$ cat config.mk
export PLATFORM = ihp-sg13g2
export DESIGN_NAME = boot_rom_reader
export DESIGN_NICKNAME = d
export VERILOG_FILES = /design/src/rtl/soc_pkg.sv /design/src/rtl/boot_rom_reader.sv
export SDC_FILE = /design/constraint.sdc
export NUM_CORES = 1
export LEC_CHECK = 0
export BUFFER_PORTS_ARGS = -buffer_cell sg13g2_buf_2
export CAP_MARGIN = 10
export CORE_UTILIZATION = 40
export CTS_BUF_LIST = sg13g2_buf_16
export DETAILED_ROUTE_END_ITERATION = 6
export PLACE_DENSITY = 0.78
export SLEW_MARGIN = 40
export SYNTH_ARGS = -nofsm -noshare
export SYNTH_HDL_FRONTEND = slang
export SYNTH_SLANG_ARGS = --single-unit
export TNS_END_PERCENT = 100
$ cat constraint.sdc
create_clock -name clk -period 0.91 [get_ports clk]
set_clock_uncertainty 0.15 [all_clocks]
set_input_delay 0.1365 -clock clk [delete_from_list [all_inputs] [get_ports clk]]
set_output_delay 0.1365 -clock clk [all_outputs]
set_load 0.1 [all_outputs]
$ cat src/rtl/soc_pkg.sv
// Shared memory-map constants and request/response types for the SoC memory responders.
package soc_pkg;

    localparam logic [31:0] BOOT_ROM_BASE  = 32'h0000_0000;
    localparam int unsigned BOOT_ROM_WORDS = 1024;

    typedef struct packed {
        logic [31:0] addr;
        logic        we;
    } rom_req_t;

    typedef struct packed {
        logic [31:0] data;
        logic        err;
    } rom_rsp_t;

    // The range check uses the full 32-bit offset so that addresses past the
    // ROM cannot alias back onto it once truncated to the word address.
    function automatic logic rom_req_err(input rom_req_t    req,
                                         input logic [31:0] base,
                                         input int unsigned depth);
        logic [31:0] off;
        off = req.addr - base;
        return req.we
            || (req.addr[1:0] != 2'b00)
            || (req.addr < base)
            || ((off >> 2) >= depth);
    endfunction

endpackage

$ cat src/rtl/boot_rom_reader.sv
// Valid/ready read responder for the single-port boot pROM: request decode, S1 ROM
// access stage and an output response register, with full backpressure.
module boot_rom_reader
    import soc_pkg::*;
#(
    parameter logic [31:0] BASE_ADDR   = BOOT_ROM_BASE,
    parameter int unsigned ADDR_W      = 10,
    parameter int unsigned DEPTH_WORDS = BOOT_ROM_WORDS
) (
    input  logic              clk,
    input  logic              rst_n,
    input  logic              req_valid,
    output logic              req_ready,
    input  logic [31:0]       req_addr,
    input  logic              req_we,
    output logic              rsp_valid,
    input  logic              rsp_ready,
    output logic [31:0]       rsp_data,
    output logic              rsp_err,
    output logic [ADDR_W-1:0] rom_ad,
    output logic              rom_ce,
    output logic              rom_oce,
    output logic              rom_reset,
    input  logic [31:0]       rom_dout
);

    rom_req_t    req;
    rom_rsp_t    out_q;
    logic [31:0] off;
    logic        err;
    logic        out_free;
    logic        s1_adv;
    logic        fire;
    logic        s1_valid;
    logic        s1_err;

    always_comb begin
        req      = '{addr: req_addr, we: req_we};
        off      = req_addr - BASE_ADDR;
        err      = rom_req_err(req, BASE_ADDR, DEPTH_WORDS);
        out_free = !rsp_valid || rsp_ready;
        s1_adv   = s1_valid && out_free;
        req_ready = !s1_valid || s1_adv;
        fire     = req_valid && req_ready;
    end

    // ROM pins are forced idle while in reset so no access is launched then.
    assign rom_ce    = rst_n && fire && !err;
    assign rom_oce   = rom_ce;
    assign rom_ad    = rst_n ? ADDR_W'(off >> 2) : '0;
    assign rom_reset = !rst_n;

    always_ff @(posedge clk or negedge rst_n) begin
        if (!rst_n) begin
            s1_valid <= 1'b0;
            s1_err   <= 1'b0;
        end else if (fire) begin
            s1_valid <= 1'b1;
            s1_err   <= err;
        end else if (s1_adv) begin
            s1_valid <= 1'b0;
        end
    end

    // A new ROM read only launches when S1 drains on the same edge, so rom_dout
    // still holds S1's word whenever S1 is stalled.
    always_ff @(posedge clk or negedge rst_n) begin
        if (!rst_n) begin
            rsp_valid <= 1'b0;
            out_q     <= '0;
        end else if (s1_adv) begin
            rsp_valid  <= 1'b1;
            out_q.err  <= s1_err;
            out_q.data <= s1_err ? '0 : rom_dout;
        end else if (rsp_ready) begin
            rsp_valid <= 1'b0;
        end
    end

    assign rsp_data = out_q.data;
    assign rsp_err  = out_q.err;

endmodule

$ cat ihp-sg13g2_excerpts/config.mk
# Excerpt of ihp-sg13g2/config.mk
# The design's config.mk overrides what is set with ?=.
export DONT_USE_CELLS += \
sg13g2_lgcp_1 \
sg13g2_sighold \
sg13g2_slgcp_1 \
sg13g2_dfrbp_2
export IO_PLACER_V ?= Metal2
export IO_PLACER_H ?= Metal3
export MIN_ROUTING_LAYER    ?= Metal2
export MAX_ROUTING_LAYER    ?= Metal5
$ cat ihp-sg13g2_excerpts/tech.lef
# Excerpt of ihp-sg13g2/lef/sg13g2_tech.lef
LAYER Metal2
  TYPE ROUTING ;
  DIRECTION VERTICAL ;
  PITCH 0.48 ;
  WIDTH 0.20 ;
END Metal2
LAYER Metal3
  TYPE ROUTING ;
  DIRECTION HORIZONTAL ;
  PITCH 0.42 ;
  WIDTH 0.20 ;
END Metal3
LAYER Metal4
  TYPE ROUTING ;
  DIRECTION VERTICAL ;
  PITCH 0.48 ;
  WIDTH 0.20 ;
END Metal4
LAYER Metal5
  TYPE ROUTING ;
  DIRECTION HORIZONTAL ;
  PITCH 0.42 ;
  WIDTH 0.20 ;
END Metal5
# Excerpt of ihp-sg13g2/lef/sg13g2_stdcell.lef
SITE CoreSite
  CLASS CORE ;
  SIZE 0.48 BY 3.78 ;
END CoreSite
$ cat ihp-sg13g2_excerpts/setRC.tcl
# Excerpt of ihp-sg13g2/setRC.tcl
# Resistance in kohm and capacitance in pF, per um of wire. Final timing uses extracted values instead.
set_layer_rc -layer Metal2 -resistance 2.53519E-03 -capacitance 1.69121E-04
set_layer_rc -layer Metal3 -resistance 1.54329E-03 -capacitance 1.82832E-04
set_layer_rc -layer Metal4 -resistance 6.31424E-04 -capacitance 1.66454E-04
set_layer_rc -layer Metal5 -resistance 6.84051E-04 -capacitance 8.57431E-05
set_wire_rc -signal -resistance 2.07259E-03 -capacitance 1.73072E-04
set_wire_rc -clock -resistance 2.48603E-03 -capacitance 1.44812E-04
$ cat ihp-sg13g2_excerpts/cells.lib
/* An excerpt, not the whole library; the values are those that the flow read. It holds, for a
   selection of cell families, the type with the most total area after synthesis of run 1. Some
   cells of the worst setup path after layout of run 1 are included. Some of that path's arcs have
   their delay table, with only the index points near the path's slews and loads. Other cells,
   attributes and tables are omitted. */
/* ihp-sg13g2/lib/sg13g2_stdcell_typ_1p20V_25C.lib */
library (sg13g2_stdcell_typ_1p20V_25C) {
  delay_model : table_lookup;
  capacitive_load_unit (1,pf);
  leakage_power_unit : "1pW";
  time_unit : "1ns";
  voltage_unit : "1V";
  nom_temperature : 25;
  nom_voltage : 1.2;
  operating_conditions (sg13g2_stdcell_typ_1p20V_25C) {
    process : 1;
    temperature : 25;
    voltage : 1.2;
  }
  lu_table_template (TIMING_DELAY_7x7ds1) {
    variable_1 : input_net_transition;
    variable_2 : total_output_net_capacitance;
  }
  cell (sg13g2_and2_1) {
    area : 9.072;
    cell_leakage_power : 137.61;
    pin (X) {
      direction : "output";
      function : "(A*B)";
    }
    pin (A) {
      direction : "input";
      capacitance : 0.00254256;
      rise_capacitance : 0.00254437;
      fall_capacitance : 0.00254074;
    }
    pin (B) {
      direction : "input";
      capacitance : 0.00253612;
      rise_capacitance : 0.0025895;
      fall_capacitance : 0.00248274;
    }
  }
  cell (sg13g2_and3_2) {
    area : 12.7008;
    pin (X) {
      direction : "output";
      function : "(A*B*C)";
      timing () {
        related_pin : "C";
        timing_sense : positive_unate;
        timing_type : combinational;
        cell_rise (TIMING_DELAY_7x7ds1) {
          index_1 ("0.0186, 0.0966");
          index_2 ("0.001, 0.0468, 0.078");
          values ( \
            "0.125011, 0.213921, 0.259106", \
            "0.155033, 0.24422, 0.289768" \
          );
        }
      }
    }
    pin (A) {
      direction : "input";
      capacitance : 0.00255446;
      rise_capacitance : 0.00255073;
      fall_capacitance : 0.00255819;
    }
    pin (B) {
      direction : "input";
      capacitance : 0.00252396;
      rise_capacitance : 0.00257083;
      fall_capacitance : 0.00247709;
    }
    pin (C) {
      direction : "input";
      capacitance : 0.00252784;
      rise_capacitance : 0.00258596;
      fall_capacitance : 0.00246972;
    }
  }
  cell (sg13g2_and4_1) {
    area : 14.5152;
    pin (X) {
      direction : "output";
      function : "(A*B*C*D)";
      timing () {
        related_pin : "C";
        timing_sense : positive_unate;
        timing_type : combinational;
        cell_rise (TIMING_DELAY_7x7ds1) {
          index_1 ("0.0966, 0.174");
          index_2 ("0.001, 0.0234");
          values ( \
            "0.163985, 0.247489", \
            "0.185561, 0.270213" \
          );
        }
      }
    }
    pin (A) {
      direction : "input";
      capacitance : 0.00236977;
      rise_capacitance : 0.0023564;
      fall_capacitance : 0.00238314;
    }
    pin (B) {
      direction : "input";
      capacitance : 0.00249579;
      rise_capacitance : 0.00253026;
      fall_capacitance : 0.00246131;
    }
    pin (C) {
      direction : "input";
      capacitance : 0.00249119;
      rise_capacitance : 0.00253497;
      fall_capacitance : 0.00244741;
    }
    pin (D) {
      direction : "input";
      capacitance : 0.00249915;
      rise_capacitance : 0.00255237;
      fall_capacitance : 0.00244592;
    }
  }
  cell (sg13g2_buf_16) {
    area : 45.36;
    pin (X) {
      direction : "output";
      function : "A";
      timing () {
        related_pin : "A";
        timing_sense : positive_unate;
        timing_type : combinational;
        cell_rise (TIMING_DELAY_7x7ds1) {
          index_1 ("0.0966, 0.174");
          index_2 ("0.001, 0.3744");
          values ( \
            "0.09361, 0.168776", \
            "0.118026, 0.195208" \
          );
        }
      }
    }
    pin (A) {
      direction : "input";
      capacitance : 0.0170499;
      rise_capacitance : 0.0173358;
      fall_capacitance : 0.016764;
    }
  }
  cell (sg13g2_buf_2) {
    area : 9.072;
    pin (X) {
      direction : "output";
      function : "A";
      timing () {
        related_pin : "A";
        timing_sense : positive_unate;
        timing_type : combinational;
        cell_fall (TIMING_DELAY_7x7ds1) {
          index_1 ("0.0186, 0.0966, 0.174");
          index_2 ("0.001, 0.0468, 0.078");
          values ( \
            "0.0610477, 0.122568, 0.157706", \
            "0.0973287, 0.160149, 0.195372", \
            "0.121182, 0.185907, 0.221283" \
          );
        }
      }
    }
    pin (A) {
      direction : "input";
      capacitance : 0.00261926;
      rise_capacitance : 0.002663;
      fall_capacitance : 0.00257552;
    }
  }
  cell (sg13g2_buf_8) {
    area : 23.5872;
    cell_leakage_power : 692.69;
    pin (X) {
      direction : "output";
      function : "A";
    }
    pin (A) {
      direction : "input";
      capacitance : 0.00856578;
      rise_capacitance : 0.00870885;
      fall_capacitance : 0.00842272;
    }
  }
  cell (sg13g2_dfrbpq_1) {
    area : 48.9888;
    cell_leakage_power : 510.516;
    pin (Q) {
      direction : "output";
      function : "IQ";
    }
    pin (CLK) {
      direction : "input";
      capacitance : 0.00276968;
      rise_capacitance : 0.00296935;
      fall_capacitance : 0.00253673;
    }
    pin (D) {
      direction : "input";
      capacitance : 0.00141962;
      rise_capacitance : 0.00140953;
      fall_capacitance : 0.00142972;
    }
    pin (RESET_B) {
      direction : "input";
      capacitance : 0.00508666;
      rise_capacitance : 0.00509659;
      fall_capacitance : 0.00507838;
    }
    ff (IQ,IQN) {
      clear : "RESET_B'";
      clocked_on : "CLK";
      next_state : "D";
    }
  }
  cell (sg13g2_mux2_1) {
    area : 18.144;
    cell_leakage_power : 246.339;
    pin (X) {
      direction : "output";
      function : "(!S*A0)+(S*A1)";
    }
    pin (A0) {
      direction : "input";
      capacitance : 0.00278055;
      rise_capacitance : 0.00282301;
      fall_capacitance : 0.00273808;
    }
    pin (A1) {
      direction : "input";
      capacitance : 0.00288461;
      rise_capacitance : 0.0029269;
      fall_capacitance : 0.00284232;
    }
    pin (S) {
      direction : "input";
      capacitance : 0.00505031;
      rise_capacitance : 0.00509659;
      fall_capacitance : 0.00500403;
    }
  }
  cell (sg13g2_nor2b_1) {
    area : 9.072;
    cell_leakage_power : 130.258;
    pin (Y) {
      direction : "output";
      function : "!(A+!B_N)";
    }
    pin (A) {
      direction : "input";
      capacitance : 0.00292348;
      rise_capacitance : 0.00299738;
      fall_capacitance : 0.00284958;
    }
    pin (B_N) {
      direction : "input";
      capacitance : 0.00226593;
      rise_capacitance : 0.00229613;
      fall_capacitance : 0.00223574;
    }
  }
  cell (sg13g2_nor4_1) {
    area : 10.8864;
    pin (Y) {
      direction : "output";
      function : "!(A+B+C+D)";
      timing () {
        related_pin : "A";
        timing_sense : negative_unate;
        timing_type : combinational;
        cell_rise (TIMING_DELAY_7x7ds1) {
          index_1 ("0.0186, 0.0966");
          index_2 ("0.001, 0.0234, 0.039");
          values ( \
            "0.11587, 0.382602, 0.56597", \
            "0.141161, 0.408673, 0.592505" \
          );
        }
      }
    }
    pin (A) {
      direction : "input";
      capacitance : 0.00298675;
      rise_capacitance : 0.0029524;
      fall_capacitance : 0.00302109;
    }
    pin (B) {
      direction : "input";
      capacitance : 0.003003;
      rise_capacitance : 0.00299387;
      fall_capacitance : 0.00301212;
    }
    pin (C) {
      direction : "input";
      capacitance : 0.00297233;
      rise_capacitance : 0.00298617;
      fall_capacitance : 0.00295848;
    }
    pin (D) {
      direction : "input";
      capacitance : 0.00283259;
      rise_capacitance : 0.00292446;
      fall_capacitance : 0.00274073;
    }
  }
}
The excerpt's cells in the synthesized netlist of run 1
- cells by type (cell type ; count ; area of all instances (µm²)):
    dfrbpq_1 ; 36 ; 1763.6
    mux2_1 ; 30 ; 544.3
    nor2b_1 ; 32 ; 290.3
    and2_1 ; 10 ; 90.7
    buf_8 ; 3 ; 70.8
    nor4_1 ; 5 ; 54.4
    and4_1 ; 2 ; 29.0
    buf_2 ; 1 ; 9.1
    types not in the excerpt (10) ; 18 ; 197.8
    total ; 137 ; 3050.0

Worst setup path after layout of run 1, arc by arc
Extracted parasitics: loads include the wires, and delays are computed at the effective capacitance, not at the whole load.
- path kind: input to output
- arrival at the input port: 0.1365 ns
- arcs (cell type ; arc ; transitions ; wire delay to the input (ns) ; input slew (ns) ; load (pF) ; arc delay (ns)):
    buf_2 ; A -> X ; fall -> fall ; 0.0001 ; 0.0001 ; 0.0050 ; 0.0579
    nor4_1 ; A -> Y ; fall -> rise ; 0.0000 ; 0.0206 ; 0.0047 ; 0.1609
    and4_1 ; C -> X ; rise -> rise ; 0.0000 ; 0.1374 ; 0.0071 ; 0.1983
    and3_2 ; C -> X ; rise -> rise ; 0.0001 ; 0.0538 ; 0.0372 ; 0.2086
    buf_16 ; A -> X ; rise -> rise ; 0.0004 ; 0.1002 ; 0.1041 ; 0.1148
- arrival: 0.8792 ns
- required time: 0.6235 ns
- setup slack: -0.2557 ns

==> results of run 1 <==
[routing by layer]
layer	share of wire [%]	GRT usage, %	up-vias
Metal3	41	12.4	16
Metal5	0	0	-
Metal2	58	21.0	638
Metal1	-	-	792
Metal4	1.2	0	0
[final cells by class]
cell class,count,share of cell area [%]
clock buffers,9,7.38
clock inverters,7,0.689
inverters,1,0.0984
multi-input cells,91,21.8
flip-flops and latches,36,31.9
repair buffers,146,38.1
[how the worst max path moves through the flow]
stage / to
6_report: rom_ce
5_1_grt: rom_oce
4_1_cts: rom_ce
3_5_place_dp: rom_ce
3_3_place_gp: rom_oce
2_1_floorplan: rom_oce
[cells in the final DEF, fill, tap and decap left out]
master and count:
nand3b_1 1, and2_1 1, dfrbpq_1 35, buf_1 7, and3_2 1, a21oi_1 1, a21oi_2 1, and4_1 2
nand2_2 1, nor2b_1 32, and2_2 9, nor4_1 3, inv_1 8, nor4_2 2, buf_16 28, nand2b_2 1
nand2b_1 2, nor3_1 1, mux2_2 3, dfrbpq_2 1, buf_2 112, buf_4 1, mux2_1 30, buf_8 7
[critical path, cell delays in order]
cell    delay (ns)
buf_2         0.06
nor4_1        0.16
and4_1        0.20
and3_2        0.21
buf_16        0.11
[stage by stage]
| stage | power [uW] | setup WS [ns] |
|---|---|---|
| floorplan | 2420 | -1.09 |
| global placement | 2700 | -0.225 |
| detailed placement | 2700 | -0.271 |
| CTS | 4770 | -0.254 |
| global route | 4930 | -0.287 |
| finish | 4790 | -0.256 |
[timing repair]
item / 4_1_cts / 5_1_grt
setup buffers: 4 / 4
hold endpoints to repair: 0 / 0
gates resized for setup: 9 / 15
endpoints found under the setup margin: 37 / 39
pin swaps: 3 / 4
hold buffers: 0 / 0
[where the power goes]
group | internal (uW) | switching, uW
Sequential | 2140 | 1.80
Clock | 1460 | 544
Combinational | 403 | 253
Total | 3990 | 800
[registers in the layout, indices dropped and copies added, names as in the netlist]
name and count:
rsp_valid 1, rsp_data 32, rsp_err 1, s1_err 1, s1_valid 1
[cells by family (layout without fill, tap and decap cells)]
logic type,count (synthesis),count (layout),share of synthesized area (%)
simple gates,56,56,17.8
buf+inv,10,163,3.99
compound gates,2,2,0.595
flops,36,36,57.8
mux,33,33,19.8
==> impl_metrics.yaml, run 1 <==
global_route:
  track_usage_pct: 8.09
  first_global_vias: 1612
  grt-ovfl-total: 0
  grt_max_degree: 9
  grt_first_pass_wirelength_um: 12300
  grt_antenna_before_repair: 0
final_layout:
  drive_gt1_share_pct: 57.6
  layoutNonFillerInstCount: 290
  utilization_pct: 76.6
  fillers: 275
  finalNetCount: 354
  multi_input_area_um2: 1210
  diodes: 0
  syn_to_final_growth_pct: 81.4
  fin_area_um2: 5530
  final-seq-area_um2: 1770
clock_tree:
  cts_root_buf: "buf_16"
  cts_made_buffers: 9
  htreeDepth: 3
  cts_tree: "done"
  clk_latency_ns: 0.16
  cts_sinks: 36
  cts_buffer_depth: 2
  clk_pin_slew_ns: 0.02
sta:
  timing.final.ws_setup_ns: -0.256
  fmax_mhz: 858
  tns_ns: -4.75
  period_share_pct: 128
  slew_headroom_pct: 91.0
  drv_fanout: 0
  rsz0062_at_grt: "yes"
  slew_violations: 0
  setup_violations: 36
  worst_pin_slew_ns: 0.225
  min_period_ns: 1.17
  hold_viol: 0
  fin_hold_ws_ns: 0.0777
logic_synthesis:
  syn_nets: 206
  synth.yosys.seq_area_share_pct: 57.8
  synth.most_common_cell: "dfrbpq_1"
  syn-cell-area_um2: 3050
  ys_seq_elements: 36
  synth-main-ff-cell: "dfrbpq_1"
  synth.avg_cell_area_um2: 22.3
  yosys_warnings: 1
  ys_types: 18
  synth_top_area_cell: "dfrbpq_1"
  synth_common_cells: "dfrbpq_1 (36), nor2b_1 (32), mux2_1 (30)"
  synth_cells: 137
  yosys.area.top_type_share_pct: 57.8
  synthTopCellsByArea: "dfrbpq_1 (58%), mux2_1 (18%), nor2b_1 (9.5%)"
routing:
  metal4_length_um: 105
  drt_wl_total_um: 8450
  drtIter0Drc: 65
  vias_per_cell: 4.99
  wl_per_cell_um: 29.2
  wl_metal2_um: 4890
  vias: 1446
  antenna_left: 0
  drc_errors: 0
  metal3WireLength_um: 3460
  dr.pass1.iters: 4
setup_path:
  path_class: "input pin to output pin"
  reg2reg_setup_slack_ns: -0.14
  crit_fanout: 2
  critPathArrivalTime_ns: 0.88
  reg2reg_from: "rsp_valid$_DFFE_PN0P_"
  endpoint_kind: "output pin"
  r2r_end: "rsp_data[27]$_DFFE_PN0P_"
  worst-r2r-cell-count: 7
  start_kind: "input pin"
  cp.required_ns: 0.62
  critPathLaunch: "req_addr[15]"
die:
  die_w_um: 122
  die_y_um: 122
  nWellTaps: 0
  core.rowCount: 22
  core_um2: 7220
  pin_count: 117
  initial_utilization_pct: 42.2
  dieArea_um2: 15000
hold_path:
  holdCritStartpoint: "req_valid"
  min_path_cells: 3
  min_path_type: "input pin to flop"
  min_to: "s1_valid$_DFFE_PN0P_"
placed_design:
  globalplace.congestion: 0.634
  dpl_cell_area_um2: 4800
  dp.cells: 271
  port-buffer-count: 116
  dp_hpwl_um: 6950
power_and_ir_drop:
  peakVddDrop_uv: 7300
  power_density_nw_per_um2: 866
  leakage_uw: 0.177
run_status:
  status: "complete, but fails checks"
  violations: "setup timing"
job:
  maxCapViolCount: 0
No activity file was read; power rests on OpenSTA's default activity.
==> run 2: changes to the inputs <==
--- a/config.mk
+++ b/config.mk
@@ -7,10 +7,12 @@
 export LEC_CHECK = 0
 export BUFFER_PORTS_ARGS = -buffer_cell sg13g2_buf_2
 export CAP_MARGIN = 10
-export CORE_UTILIZATION = 40
+export CELL_PAD_IN_SITES_DETAIL_PLACEMENT = 1
+export CELL_PAD_IN_SITES_GLOBAL_PLACEMENT = 2
+export CORE_UTILIZATION = 30
 export CTS_BUF_LIST = sg13g2_buf_16
 export DETAILED_ROUTE_END_ITERATION = 6
-export PLACE_DENSITY = 0.78
+export PLACE_DENSITY = 0.87
 export SLEW_MARGIN = 40
 export SYNTH_ARGS = -nofsm -noshare
 export SYNTH_HDL_FRONTEND = slang
==> constraint.sdc (replaced) <==
create_clock -name clk -period 1.4 [get_ports clk]
set_clock_uncertainty 0.15 [all_clocks]
set_input_delay 0.21 -clock clk [delete_from_list [all_inputs] [get_ports clk]]
set_output_delay 0.21 -clock clk [all_outputs]
set_load 0.1 [all_outputs]
==> impl_metrics.yaml, run 2 (same netlist as run 1, synthesis figures left out) <==
clock_tree:
  cts_tree: "done"
  clk_latency_ns: 0.16
  clk_pin_slew_ns: 0.02
  cts_root_buf: "buf_16"
  cts_sinks: 36
  htreeDepth: 3
  ctsResizeCount: 0
  cts_buffer_depth: 2
  cts_hold_buf: 0
  cts_setup_buffers: 0
  cts_made_buffers: 9
placed_design:
  dp_slack_ns: 0.0926
  port-buffer-count: 116
  dpl_cell_area_um2: 4600
  globalplace.congestion: 0.604
  dp.cells: 263
  dp_hpwl_um: 6790
setup_path:
  start_kind: "input pin"
  endpoint_kind: "output pin"
  path_class: "input pin to output pin"
  crit_fanout: 2
  critPathArrivalTime_ns: 0.95
  cp.required_ns: 1.04
sta:
  hold_viol: 0
  drv_fanout: 0
  timing.final.ws_setup_ns: 0.0900
  worst_pin_slew_ns: 0.223
  period_share_pct: 93.6
  min_period_ns: 1.31
  slew_headroom_pct: 91.1
  rsz0062_at_grt: "no"
  slew_violations: 0
  fmax_mhz: 763
  setup_violations: 0
global_route:
  grt_max_degree: 9
  grt_first_pass_wirelength_um: 12100
  track_usage_pct: 6.14
  grt-ovfl-total: 0
  grt_antenna_before_repair: 0
  first_global_vias: 1691
final_layout:
  diodes: 0
  fin_area_um2: 5030
  final_common_cell: "buf_2"
  finalNetCount: 343
  largest_reg_flops: 32
  syn_to_final_growth_pct: 65.0
  layoutNonFillerInstCount: 276
  drive_gt1_share_pct: 48.9
  mostFrequentLayoutCells: "buf_2 (106), dfrbpq_1 (35), nor2b_1 (32)"
die:
  die_y_um: 136
  nWellTaps: 0
  dieArea_um2: 18400
  initial_utilization_pct: 30.9
  pin_count: 117
  core_um2: 9860
  die_w_um: 136
  core.rowCount: 26
power_and_ir_drop:
  power_density_nw_per_um2: 596
  leakage_uw: 0.329
  peakVddDrop_uv: 7910
  finalPower_uw: 3000
run_status:
  status: "finished, final reports clean"
routing:
  vias: 1404
  wl_per_cell_um: 29.1
  drc_errors: 0
  dr.pass1.iters: 4
  drt_wl_total_um: 8030
  antenna_left: 0
  drtIter0Drc: 64
  vias_per_cell: 5.09
hold_path:
  min_path_type: "input pin to flop"
job:
  maxCapViolCount: 0
-- run 2: routing by layer --
layer / up-vias / routed length (um) / GRT usage, %
Metal1: 768 / - / -
Metal5: - / 0 / 0
Metal4: 0 / 14 / 0
Metal3: 4 / 3860 / 10.5
Metal2: 632 / 4160 / 14.5
-- run 2: stage by stage --
stage	util (%)	setup TNS, ns	hold WS, ns
after CTS	51.0	0	0.0646
after detailed placement	46.7	0	0.153
after global placement	46.7	0	0.152
after floorplan	-	-1.66	0.133
final	51.0	0	0.0754
after global routing	51.0	0	0.0762
-- run 2: cell type report --
| cell class | count | area (um2) |
|---|---|---|
| fillers | 633 | 4830 |
| multi-input cells | 91 | 1160 |
| clock inverters | 4 | 21.8 |
| clock buffers | 9 | 408 |
| inverters | 1 | 5.44 |
| flip-flops and latches | 36 | 1770 |
| repair buffers | 135 | 1670 |
-- run 2: power by group --
group / total, uW / internal [uW] / switching, uW
sequential: 1390 / 1390 / 2.35
combinational: 321 / 178 / 143
clock: 1290 / 940 / 347
-- run 2: final timing paths --
kind | start | to | slack [ns] | depth (start not counted)
min in group asynchronous | rst_n | rsp_data[19]$_DFFE_PN0P_ | 0.28 | 2
worst min register to register | s1_valid$_DFFE_PN0P_ | rsp_valid$_DFFE_PN0P_ | 0.16 | 1
worst max register to register | rsp_valid$_DFFE_PN0P_ | rsp_data[19]$_DFFE_PN0P_ | 0.40 | 4
worst min-delay path | req_valid | s1_valid$_DFFE_PN0P_ | 0.08 | 2
worst max-delay path | req_addr[25] | rom_ce | 0.09 | 5
max in group asynchronous | rst_n | rsp_data[23]$_DFFE_PN0P_ | 0.50 | 3
-- run 2: critical path, cell delays in order --
cell,delay (ns)
buf_2,0.06
nor4_1,0.16
and4_1,0.20
and3_2,0.20
buf_16,0.12
